===== config.mk =====
export PLATFORM = asap7
export DESIGN_NAME = adder_arbiter
export DESIGN_NICKNAME = d
export VERILOG_FILES = /design/src/rtl/adder_arbiter.sv
export SDC_FILE = /design/constraint.sdc
export NUM_CORES = 1
export LEC_CHECK = 0
export ABC_AREA = 1
export ABC_CLOCK_PERIOD_IN_PS = 290
export BUFFER_PORTS_ARGS = -buffer_cell BUFx3_ASAP7_75t_R
export CORE_MARGIN = 1
export CORE_UTILIZATION = 43
export CORNER = BC
export DETAILED_ROUTE_END_ITERATION = 6
export GPL_ROUTABILITY_DRIVEN = 0
export HOLD_SLACK_MARGIN = 15.0
export PLACE_DENSITY = 0.84
export SETUP_SLACK_MARGIN = 2.0
export SLEW_MARGIN = 20
export SYNTH_ARGS = -nofsm -noshare
export SYNTH_HDL_FRONTEND = slang
export SYNTH_SLANG_ARGS = --single-unit

===== constraint.sdc =====
# times in ps, capacitances in fF
create_clock -name clk -period 290 [get_ports clk]
set_input_delay 14.5 -clock clk [delete_from_list [all_inputs] [get_ports clk]]
set_output_delay 14.5 -clock clk [all_outputs]
set_load 2 [all_outputs]

===== src/rtl/adder_arbiter.sv =====
// Two-requester front end sharing one adder_nbit, with a one-deep result register.
// Optional per-requester grant counters are enabled by defining ADDER_ARB_STATS_EN.
//
// state | meaning
// EMPTY | result register holds nothing (rsp_valid = 0)
// FULL  | result register holds a result awaiting rsp_ready (rsp_valid = 1)

module adder_nbit #(
    parameter int BIT_WIDTH = 4
) (
    input  logic [BIT_WIDTH-1:0] a,
    input  logic [BIT_WIDTH-1:0] b,
    input  logic                 carry_in,
    output logic [BIT_WIDTH-1:0] sum,
    output logic                 carry_out
);
    assign {carry_out, sum} = {1'b0, a} + {1'b0, b} + {{BIT_WIDTH{1'b0}}, carry_in};
endmodule

module adder_arbiter #(
    parameter int BIT_WIDTH = 4
) (
    input  logic                 clk,
    input  logic                 rst,
    input  logic [1:0]           req_valid,
    input  logic [BIT_WIDTH-1:0] req_a0,
    input  logic [BIT_WIDTH-1:0] req_b0,
    input  logic [BIT_WIDTH-1:0] req_a1,
    input  logic [BIT_WIDTH-1:0] req_b1,
    input  logic [1:0]           req_cin,
    output logic [1:0]           req_ready,
    output logic                 rsp_valid,
    output logic [BIT_WIDTH-1:0] rsp_sum,
    output logic                 rsp_overflow,
    output logic                 rsp_id,
    input  logic                 rsp_ready,
    output logic [15:0]          grant_cnt0,
    output logic [15:0]          grant_cnt1
);
    typedef enum logic {EMPTY = 1'b0, FULL = 1'b1} state_t;

    state_t               state, state_next;
    logic                 last_grant;
    logic                 grant0, grant1;
    logic                 space_ok;
    logic                 accept;
    logic [BIT_WIDTH-1:0] op_a, op_b;
    logic                 op_cin;
    logic [BIT_WIDTH-1:0] add_sum;
    logic                 add_cout;

    assign rsp_valid = (state == FULL);
    assign space_ok  = ~rsp_valid | rsp_ready;

    // On a tie the requester that did not win last time goes first.
    assign grant0 = req_valid[0] & (~req_valid[1] | last_grant);
    assign grant1 = req_valid[1] & (~req_valid[0] | ~last_grant);

    assign req_ready = rst ? 2'b00 : {grant1 & space_ok, grant0 & space_ok};
    assign accept    = |req_ready;

    assign op_a   = grant1 ? req_a1 : req_a0;
    assign op_b   = grant1 ? req_b1 : req_b0;
    assign op_cin = grant1 ? req_cin[1] : req_cin[0];

    adder_nbit #(.BIT_WIDTH(BIT_WIDTH)) u_adder (
        .a         (op_a),
        .b         (op_b),
        .carry_in  (op_cin),
        .sum       (add_sum),
        .carry_out (add_cout)
    );

    always_ff @(posedge clk) begin
        if (rst) begin
            state <= EMPTY;
        end else begin
            state <= state_next;
        end
    end

    always_comb begin
        state_next = state;
        case (state)
            EMPTY: if (accept) state_next = FULL;
            FULL:  if (rsp_ready && !accept) state_next = EMPTY;
            default: state_next = EMPTY;
        endcase
    end

    always_ff @(posedge clk) begin
        if (rst) begin
            rsp_sum      <= '0;
            rsp_overflow <= 1'b0;
            rsp_id       <= 1'b0;
            last_grant   <= 1'b1;
        end else if (accept) begin
            rsp_sum      <= add_sum;
            rsp_overflow <= add_cout;
            rsp_id       <= req_ready[1];
            last_grant   <= req_ready[1];
        end
    end

`ifdef ADDER_ARB_STATS_EN
    always_ff @(posedge clk) begin
        if (rst) begin
            grant_cnt0 <= '0;
            grant_cnt1 <= '0;
        end else begin
            if (req_ready[0] && grant_cnt0 != 16'hFFFF) grant_cnt0 <= grant_cnt0 + 16'd1;
            if (req_ready[1] && grant_cnt1 != 16'hFFFF) grant_cnt1 <= grant_cnt1 + 16'd1;
        end
    end
`else
    assign grant_cnt0 = 16'd0;
    assign grant_cnt1 = 16'd0;
`endif

endmodule

Word level (Yosys, flattened, before mapping)
Cells that the tools add are included.
- add/sub/neg operators: 2
- mux-type cells: 7
- bitwise operators: 11
- reductions and logical operators: 3
- operator list (kind ; number):
    2-to-1 mux 4 bit ; 2
    adder 4 x 4 -> 5 bit ; 1
    adder 5 x 1 -> 5 bit ; 1
    AND 1 bit ; 4
    NOT 1 bit ; 4
    2-to-1 mux 1 bit ; 3
    bitwise OR 1 bit ; 3
    2-to-1 mux 2 bit ; 1
    one-hot mux 1 bit (2 select lines) ; 1
    OR reduction 2 bit ; 1
    logical AND 1 bit ; 1
    zero test 1 bit ; 1
- register bits: 8
- input bits: 23
- output and inout bits: 41
- logic and storage cells: 28

Depth between registers and ports, before layout
Gate-level depths: netlist of run 1.
- depth in word-level cells: 10
- gate-level depth with buffers: 13
- mapped depth without buffers: 12

By module
From an unflattened synthesis of run 1, not the netlist that was laid out.
- cell total of the unflattened synthesis: 126
- area, all modules: 12.670 µm²
- by module, submodules not included (module ; times used ; cells an instance ; area an instance (µm²) ; seq. area each (µm²)):
    adder_arbiter ; 1 ; 103 ; 10.162 ; 2.333
    adder_nbit ; 1 ; 23 ; 2.508 ; 0.000

Worst setup path after synthesis of run 1
Ideal clock, no wire load.
- path kind: register to register
- from: register last_grant
- to: register rsp_sum[2]
- library setup time: 15.1 ps
- data arrival time: 221.1 ps
- data required time: 274.9 ps
- path slack: 53.8 ps
- stages on the path, launching flop included: 10
- buffers on the path: 1
- clock period less this slack: 236.2 ps
- path through: DFFHQNx1 -> OAI21x1 -> BUFx6f -> AND2x2 -> AO21x1 -> FAx1 -> INVx1 -> FAx1 -> XOR2x1 -> OA21x2
- word-level cells in the longest chain between the ends: 6
- elaborated cells between the ends (all ways): 14
- those cells by class: 2 x add/sub; 4 x mux; 7 x bitwise; 1 x reduce/logical
- RTL lines (what ; RTL line ; source):
    from (decl) ; 43 ; logic last_grant;
    from (signal assigned) ; 101 ; last_grant <= req_ready[1];
    NOT 1 bit ; 57 ; assign grant1 = req_valid[1] & (~req_valid[0] | ~last_grant);
    bitwise OR 1 bit ; 57 ;
    AND 1 bit ; 57 ;
    2-to-1 mux 4 bit, or another cell as far along ; 62 ; assign op_a = grant1 ? req_a1 : req_a0;
    adder 4 x 4 -> 5 bit / 2-to-1 mux 2 bit (equally long branches) ; 17, 59 ;
    adder 5 x 1 -> 5 bit / OR reduction 2 bit (equally long branches) ; 17, 60 ;
    to (signal assigned) ; 98 ; rsp_sum <= add_sum;
    to (decl) ; 33 ; output logic [BIT_WIDTH-1:0] rsp_sum,
Parallel ways exist; a longest one is shown, timed or not.
A chain may end at the register's enable or synchronous reset.

Final worst setup path of run 1
Same ends and word-level chain as after synthesis.

==> metrics.yaml, run 1 <==
finish:
  nFillCells: 178
  layout_common_cells: "TIELOx1, BUFx3, INVx1, AOI21x1"
  insertedDiodeCount: 0
  register_area_um2: 2.33
  areaGrowthSynthToFinish_pct: 25.7
  multi_input_area_um2: 6.33
  layout-drive-gt1-share_pct: 33.1
  fin_nets: 184
cts:
  cts_tree: "built"
  htree_levels: 1
  cts_num_sinks: 8
  cts_resized: 0
  clockRootBuffer: "BUFx2"
  cts_buffers: 3
  clk_pin_slew_worst_paths_ps: 11
  clock_latency_ps: 28
  cts.path.max_buffers: 2
critical_path:
  arrival_ps: 249
  required_ps: 312
  path_class: "reg2reg"
  crit_path_max_fanout: 7
  worstSetupEndpointType: "register"
  critPathLaunchType: "register"
power:
  power_leakage_nw: 8.35
  powerDensity_nw_per_um2: 10300
  finalPower_mw: 0.158
  vdd_drop_max_v: 0.00399
run_status:
  status: "completed"
floorplan:
  die_y_um: 7.34
  initial_core_util_pct: 45.1
  die_w_um: 7.34
  rows: 19
  core_um2: 27.1
  die-area_um2: 53.8
  boundaryPins: 64
timing:
  period_needed_ps: 228
  period_share_pct: 78.5
  max_freq_ghz: 4.39
  drv_slew: 0
  clock_skew_ps: 1.53
  tns_ps: 0
  relSlewSlack_pct: 81.5
  worstMarginPinSlew_ps: 59.3
  finalHoldViolations: 0
  rsz0062_at_grt: "no"
  finalSetupViolations: 0
drt:
  vias: 922
  routedWlPerCell_um: 1.12
  drc: 0
  wl_m2_um: 56
  ant_nets: 0
  routed_wirelength_um: 218
  wl_m4_um: 44
  first_pass_iters: 2
  via_per_inst: 4.73
  drt_iter0_drc: 8
  wl_m3_um: 91
grt:
  grt_overflow_total: 0
  grt_max_degree: 11
  grt_pass1_wl_um: 363
  grt_util_all_layers_pct: 5.37
  grt_pass1_vias: 987
placed_design:
  place_hpwl_um: 208
  portBuffers: 31
logic_synthesis:
  synth_cell_types: 20
  synth_area_per_cell_um2: 0.100
  synthCells: 122
  netlist_area_um2: 12.2
  yosysTopAreaCellShare_pct: 19.0
  yosys-top-cells-area: "BUFx2, DFFHQNx1, AOI21x1"
  ys_seq_elements: 8
  yosysWarnings: 1
  yosysTopAreaCell: "BUFx2"
  yosysSeqAreaShare_pct: 19.0
hold_path:
  hold_path.class: "in2reg"
job:
  maxCapViolations: 0
registers in the layout, summed over array words and instances (netlist names):
register      count
rsp_id            1
rsp_overflow      1
rsp_valid         1
last_grant        1
rsp_sum           4
stage by stage:
step / instance area (um2) / util, % / hold WS, ps / worst slack [ps] / std cells
6_report: 15.4 / 56.7 / 18.7 / 62.3 / 195
5_1_grt: 15.4 / 56.7 / 18.5 / 52.8 / 195
4_1_cts: 15.4 / 56.7 / 18.3 / 61.3 / 195
3_5_place_dp: 15.0 / 55.4 / 36.4 / 55.0 / 190
3_3_place_gp: 15.0 / 55.4 / 36.9 / 59.0 / 190
2_1_floorplan: 13.6 / - / 19.3 / 53.8 / 153
path summary, 6_finish.rpt:
| check | start | to | slack [ps] | cells past startpoint |
|---|---|---|---|---|
| max | last_grant | rsp_sum[2] | 62 | 8 |
| min | rst | rsp_sum[3] | 19 | 4 |
| min reg2reg | rsp_sum[3] | rsp_sum[3] | 45 | 2 |
| max reg2reg | last_grant | rsp_sum[2] | 62 | 8 |
timing repair:
action / CTS / global route
hold buffers: 2 / 0
endpoints found under the hold margin: 6 / 0
setup buffers: 0 / 0
setup endpoints to repair: 0 / 0
synth_stat cells, drive strengths merged:
library cell and number:
AND2 7, AO21 9, AO221 1, AO32 1
AOI21 11, BUF 33, DFFHQN 8, FA 2
INV 23, NAND2 9, NOR2 5, OA21 3
OAI21 5, OAI22 1, TIELO 1, XNOR2 1
XOR2 2
power by group:
group	leakage (nW)	internal (mW)	switching [mW]	total (mW)
Combinational	6.95	0.0358	0.0452	0.0810
Sequential	1.26	0.0476	0.00223	0.0498
Clock	0.130	0.0138	0.0137	0.0276
critical path: stages (launching register included):
cell and delay [ps]:
DFFHQNx1 46, OAI21x1 21, AND2x2 22, AO21x1 20
FAx1 25, INVx1 19, FAx1 31, XOR2x1 20
OA21x2 17
final cells by class:
type / count / share of cell area [%]
well taps: 38 / 7.20
inverters: 23 / 6.91
repair buffers: 34 / 19.1
tie cells: 32 / 9.09
clock buffers: 3 / 1.42
multi-input cells: 57 / 41.1
flip-flops and latches: 8 / 15.2
routing by layer:
layer,track usage (%),share of wire (%)
M7,0,0
M6,0,0
M5,4.28,12
M4,4.27,20
M3,9.92,42
M2,8.38,26
cell families (layout without fill, tap and decap cells):
group,count (synthesis),in the layout,synth area share (%)
other,1,32,0.357
AND/OR/NAND/NOR,21,21,16.4
flip-flops,8,8,19.0
XOR/XNOR,3,3,4.29
AO/OA/AOI/OAI,31,31,27.6
adder cells (fa/ha/maj),2,2,3.33
buffers and inverters,56,60,28.9
Power figures use the tool's default switching activity.
==> run 2, diff against run 1 <==
--- a/config.mk
+++ b/config.mk
@@ -5,16 +5,16 @@
 export SDC_FILE = /design/constraint.sdc
 export NUM_CORES = 1
 export LEC_CHECK = 0
-export ABC_AREA = 1
-export ABC_CLOCK_PERIOD_IN_PS = 290
+export ABC_AREA = 0
+export ABC_CLOCK_PERIOD_IN_PS = 190
 export BUFFER_PORTS_ARGS = -buffer_cell BUFx3_ASAP7_75t_R
 export CORE_MARGIN = 1
-export CORE_UTILIZATION = 43
+export CORE_UTILIZATION = 40
 export CORNER = BC
 export DETAILED_ROUTE_END_ITERATION = 6
 export GPL_ROUTABILITY_DRIVEN = 0
 export HOLD_SLACK_MARGIN = 15.0
-export PLACE_DENSITY = 0.84
+export PLACE_DENSITY = 0.81
 export SETUP_SLACK_MARGIN = 2.0
 export SLEW_MARGIN = 20
 export SYNTH_ARGS = -nofsm -noshare
==> constraint.sdc (replaced) <==
# times in ps, capacitances in fF
create_clock -name clk -period 190 [get_ports clk]
set_input_delay 9.5 -clock clk [delete_from_list [all_inputs] [get_ports clk]]
set_output_delay 9.5 -clock clk [all_outputs]
set_load 2 [all_outputs]
==> run 2 against run 1 <==
Compared with the run above:
- combinational power is 80% higher
- utilization is 1.7 points lower
- first-iteration DRC count is 63% higher
- the flow now finishes with violations (setup timing)
- sequential cell count stayed put
- critical path depth is 3 higher
- highest routed layer unchanged
- sequential share of layout area is 1.3 points lower
- count of clock-buffer cells in the layout stayed put
- clock power is 52% higher
- maximum frequency is 7.6% lower
- total power is 69% higher
- worst hold slack worse by 0.84 ps
==> metrics.yaml, run 2 <==
critical_path:
  required_ps: 214
  path_class: "reg2reg"
  critical-path-top-delay-family: "compound AO/OA/AOI/OAI gates"
  cp_num_buf_inv: 1
  critPathLaunchType: "register"
  path_cells: "OA21x2 -> AND2x2 -> AO21x1 -> FAx1 -> INVx1 -> FAx1 -> NAND2x1 -> OA211x2 -> AO21x1 -> MAJx2 -> OA21x2"
  worstSetupEndpointType: "register"
  crit_slowest_cell: "DFFHQNx1"
  max_stage_delay_ps: 43
  arrival_ps: 271
  crit_path_max_fanout: 4
floorplan:
  rows: 20
  die_y_um: 7.74
  boundaryPins: 64
  die_w_um: 7.74
  core_um2: 30.6
  die-area_um2: 59.9
  initial_core_util_pct: 43.0
finish:
  insertedDiodeCount: 0
  layout_common_cells: "BUFx3, TIELOx1, INVx1, AO21x1, OA211x2"
  layout_commonest_cell: "BUFx3"
  areaGrowthSynthToFinish_pct: 27.8
  fin_area_um2: 16.8
  largest_reg_flops: 4
  layout-drive-gt1-share_pct: 47.0
  top_register: "rsp_sum"
  fin_nets: 193
drt:
  routed_wirelength_um: 291
  wl_m3_um: 132
  via_per_inst: 5.28
  wl_m2_um: 82
  ant_nets: 0
  routedWlPerCell_um: 1.41
  vias: 1088
  first_pass_iters: 2
  drt_iter0_drc: 13
  wl_m4_um: 48
  drc: 0
  top_layer: "M5"
power:
  vdd_drop_max_v: 0.00646
  powerDensity_nw_per_um2: 15900
  power_leakage_nw: 9.94
logic_synthesis:
  synth_area_per_cell_um2: 0.105
  yosysTopAreaCell: "BUFx2"
  synth_cell_types: 26
  synthTopCellsByCount: "BUFx2, INVx1, AO21x1"
  synthCells: 125
  yosysTopAreaCellShare_pct: 17.7
  yosysSeqAreaShare_pct: 17.7
  ys_seq_elements: 8
  yosys-top-cells-area: "BUFx2, DFFHQNx1, OA211x2"
  netlist_area_um2: 13.2
  async_reset_ff_share_pct: 0
  synth.most_common_cell: "BUFx2"
  yosysWarnings: 1
  synthFlopType: "DFFHQNx1"
grt:
  grt_max_degree: 11
  grt_util_all_layers_pct: 6.23
  grt_pass1_vias: 1132
  grt_overflow_total: 0
  grt_pass1_wl_um: 474
placed_design:
  pre_cts_slack_ps: -62.8
  portBuffers: 31
  placedInstanceArea_um2: 16.3
  place_hpwl_um: 257
run_status:
  status: "complete, but fails checks"
  violations: "setup timing"
cts:
  cts.path.max_buffers: 2
  clock_latency_ps: 27
  cts_num_sinks: 8
  htree_levels: 1
  cts_tree: "built"
  clk_pin_slew_worst_paths_ps: 11
  clockRootBuffer: "BUFx2"
  cts_buffers: 3
timing:
  fin_ws_ps: -56.3
  period_needed_ps: 246
  clock_skew_ps: 1.22
  relSlewSlack_pct: 88.0
  worstMarginPinSlew_ps: 38.4
  finalSetupViolations: 4
  drv_slew: 0
  finalHoldViolations: 0
  max_freq_ghz: 4.06
  rsz0062_at_grt: "yes"
  period_share_pct: 130
job:
  maxCapViolations: 0
hold_path:
  hold_path.class: "in2reg"
-- run 2: cell count changes after synthesis, moves of 3 or more --
cell     delta
AOI21x1    -11
OA211x2    +10
NAND2x1     -6
OR3x1       +6
INVx1       -5
AO21x1      +4
NOR2x1      -3
OAI21x1     -3
-- run 2: what timing repair did --
action | in CTS | in global routing
endpoints found under the hold margin | 4 | 0
gates resized for setup | 0 | 1
setup buffers | 1 | 0
pin swaps | 5 | 0
gates cloned | 0 | 0
endpoints found under the setup margin | 4 | 4
hold buffers | 4 | 0
-- run 2: layout make-up --
class | instances | area [um2]
fill | 173 | 13.8
multi-input combinational | 64 | 7.29
timing repair buffer | 43 | 3.70
sequential | 8 | 2.33
tie | 32 | 1.40
tap | 40 | 1.17
inverter | 16 | 0.729
clock buffer | 3 | 0.219
-- run 2: worst register-to-register path: cells and delay by family, from the launching register on --
family          cells  stage delay (ps)
compound gates      5              102
simple gates        2               24
flops               1               43
buf+inv             1               14
fa+ha+maj           3               60
-- run 2: final timing paths --
path              startpoint      endpoint  slack [ps]  depth (start not counted)
setup reg to reg  last_grant  rsp_overflow         -56                         11
hold / removal     rsp_ready     rsp_valid          18                          4
setup / recovery  last_grant  rsp_overflow         -56                         11
hold reg to reg   rsp_sum[3]    rsp_sum[3]          44                          2
-- run 2: cell families (layout without fill, tap and decap cells) --
family                   after synthesis  count (layout)  synth area share, %
buffers and inverters                 52              62                 27.2
AO/OA/AOI/OAI                         35              35                 29.6
AND/OR/NAND/NOR                       21              21                 14.8
flip-flops                             8               8                 17.7
adder cells (fa/ha/maj)                4               4                 5.09
XOR/XNOR                               4               4                 5.20
other                                  1              32                0.332
-- run 2: through the flow --
step	hold slack, ps	setup TNS (ps)	util [%]	instances	power, mW
2_1_floorplan	11.5	-225	-	156	0.200
3_3_place_gp	27.7	-168	53.3	199	0.223
3_5_place_dp	27.9	-188	53.3	199	0.225
4_1_cts	17.4	-155	55.0	206	0.268
5_1_grt	18.1	-182	55.0	206	0.278
6_report	17.9	-150	55.0	206	0.268
-- run 2: where the power goes --
group	switching [mW]	internal [mW]	total [mW]
Clock	0.0209	0.0211	0.0420
Combinational	0.0699	0.0764	0.146
Sequential	0.00404	0.0755	0.0796
Total	0.0948	0.173	0.268
-- run 2: metal layers --
metal	global-route usage (%)	up-vias
M2	10.8	541
M4	4.06	33
M1	-	421
M5	4.29	0
M3	11.8	93
M7	0	-
M6	0	0
==> run 3, diff against run 2 <==
--- a/config.mk
+++ b/config.mk
@@ -8,13 +8,15 @@
 export ABC_AREA = 0
 export ABC_CLOCK_PERIOD_IN_PS = 190
 export BUFFER_PORTS_ARGS = -buffer_cell BUFx3_ASAP7_75t_R
+export CELL_PAD_IN_SITES_DETAIL_PLACEMENT = 1
+export CELL_PAD_IN_SITES_GLOBAL_PLACEMENT = 2
 export CORE_MARGIN = 1
-export CORE_UTILIZATION = 40
+export CORE_UTILIZATION = 21
 export CORNER = BC
 export DETAILED_ROUTE_END_ITERATION = 6
 export GPL_ROUTABILITY_DRIVEN = 0
 export HOLD_SLACK_MARGIN = 15.0
-export PLACE_DENSITY = 0.81
+export PLACE_DENSITY = 0.8
 export SETUP_SLACK_MARGIN = 2.0
 export SLEW_MARGIN = 20
 export SYNTH_ARGS = -nofsm -noshare
==> run 3 against run 2 <==
Compared with the run above:
- the flow still finishes with violations (setup timing)
- register-to-register slack gained 2 ps
- non-clock buffer count grew 4
- combinational power grew 3%
- worst hold slack gained 0.062 ps
- design area grew 5.2%
- critical endpoint unchanged
- largest power group unchanged
==> metrics.yaml, run 3 (synthesis results as in run 2) <==
run_status:
  status: "complete, but fails checks"
  violations: "setup timing"
power:
  power_leakage_nw: 10.2
  powerDensity_nw_per_um2: 15400
  pwr-share-clk_pct: 16.0
  finalPower_mw: 0.273
  vdd_drop_max_v: 0.00232
  p_seq_share_pct: 29.0
  p_sw_mw: 0.0971
  swShare_pct: 35.5
  combPwrFrac_pct: 55.1
  p_int_mw: 0.176
critical_path:
  critPathLaunchType: "register"
  path_class: "reg2reg"
  worstSetupEndpointType: "register"
  required_ps: 216
  path_cells: "BUFx3 -> INVx2 -> AO21x2 -> AO21x1 -> FAx1 -> INVx1 -> FAx1 -> NAND2x1 -> OA211x2 -> AO21x1 -> MAJx2 -> OA21x2"
  critical-path-top-delay-family: "compound AO/OA/AOI/OAI gates"
  crit_path_max_fanout: 5
  crit_slowest_cell: "DFFHQNx1"
  cp_num_buf_inv: 3
  arrival_ps: 270
  max_stage_delay_ps: 39
cts:
  cts.path.max_buffers: 2
  htree_levels: 1
  clockRootBuffer: "BUFx2"
  cts_num_sinks: 8
  cts_tree: "built"
  clock_latency_ps: 28
  clk_pin_slew_worst_paths_ps: 12
  cts_buffers: 3
floorplan:
  die_y_um: 9.92
  die-area_um2: 98.4
  die_w_um: 9.92
  rows: 29
  initial_core_util_pct: 21.4
  boundaryPins: 64
  core_um2: 61.7
drt:
  vias: 1059
  wl_m3_um: 121
  wl_m4_um: 48
  ant_nets: 0
  routed_wirelength_um: 312
  drt_iter0_drc: 27
  wl_m2_um: 121
  first_pass_iters: 2
  via_per_inst: 4.64
  drc: 0
  routedWlPerCell_um: 1.37
finish:
  areaGrowthSynthToFinish_pct: 34.4
  layout_common_cells: "BUFx3, TIELOx1, INVx1, AO21x1, OA211x2"
  insertedDiodeCount: 0
  nFillCells: 393
  instances_no_fill: 228
  top_register: "rsp_sum"
  fin_nets: 197
  largest_reg_flops: 4
  layout_commonest_cell: "BUFx3"
  fin_area_um2: 17.7
  layout-drive-gt1-share_pct: 48.2
grt:
  grt_pass1_vias: 1128
  grt_util_all_layers_pct: 3.91
  grt_pass1_wl_um: 494
  grt_max_degree: 8
  grt_overflow_total: 0
timing:
  rsz0062_at_grt: "yes"
  worstMarginPinSlew_ps: 36.8
  period_needed_ps: 245
  drv_slew: 0
  hold_slack_ps: 17.9
  finalSetupViolations: 4
  relSlewSlack_pct: 88.5
  clock_skew_ps: 1.50
  fin_ws_ps: -54.5
  period_share_pct: 129
  finalHoldViolations: 0
  max_freq_ghz: 4.09
hold_path:
  hold_path.class: "in2reg"
placed_design:
  pre_cts_slack_ps: -60.6
  portBuffers: 31
  place_hpwl_um: 271
  post-place-cells: 220
  placedInstanceArea_um2: 17.1
job:
  maxCapViolations: 0
[run 3: cell count changes in the layout (fill, tap and decap cells not counted)]
cell   change
BUFx3      +4
[run 3: power by group through the flow]
stage	combinational (mW)	sequential, mW	clock [mW]
after floorplan	0.119	0.0806	0
after global placement	0.147	0.0809	0
after global routing	0.158	0.0795	0.0469
after detailed placement	0.147	0.0811	0
after CTS	0.150	0.0792	0.0445
final	0.151	0.0791	0.0436
[run 3: path summary, 6_finish.rpt]
path / to / startpoint / cells past startpoint / slack (ps)
setup / recovery: rsp_overflow / last_grant / 12 / -55
hold / removal: rsp_valid / rsp_ready / 4 / 18
setup reg to reg: rsp_overflow / last_grant / 12 / -55
hold reg to reg: rsp_sum[3] / rsp_sum[3] / 2 / 45
[run 3: per-layer routing]
metal	share of wire [%]	global-route usage, %	vias up
M1	-	-	429
M2	39	8.13	518
M3	39	6.35	83
M4	15	3.31	29
M5	6.7	1.68	0
M6	0	0	0
M7	0	0	-
[run 3: cell type report]
class,instances,area (um2),share of cell area [%]
Clock buffer,3,0.219,1.23
Tie cell,32,1.40,7.90
Inverter,16,0.729,4.12
Sequential cell,8,2.33,13.2
Multi-Input combinational cell,64,7.29,41.2
Timing Repair Buffer,47,4.05,22.9
Tap cell,58,1.69,9.55
[run 3: timing repair]
item	4_1_cts	5_1_grt
hold endpoints to repair	4	0
gates resized for setup	0	1
hold buffers	4	0
pin swaps	10	3
setup endpoints to repair	4	4
setup buffers	2	0
[run 3: worst min-delay path, stage by stage]
cell and delay, ps:
BUFx2 10, BUFx3 11, NOR2x2 8, OA21x2 17
[run 3: through the flow]
| step | setup TNS, ps | utilization [%] |
|---|---|---|
| global placement | -165 | 27.7 |
| detailed placement | -182 | 27.7 |
| finish | -147 | 28.7 |
| CTS | -154 | 28.7 |
| global route | -181 | 28.7 |
| floorplan | -225 | - |
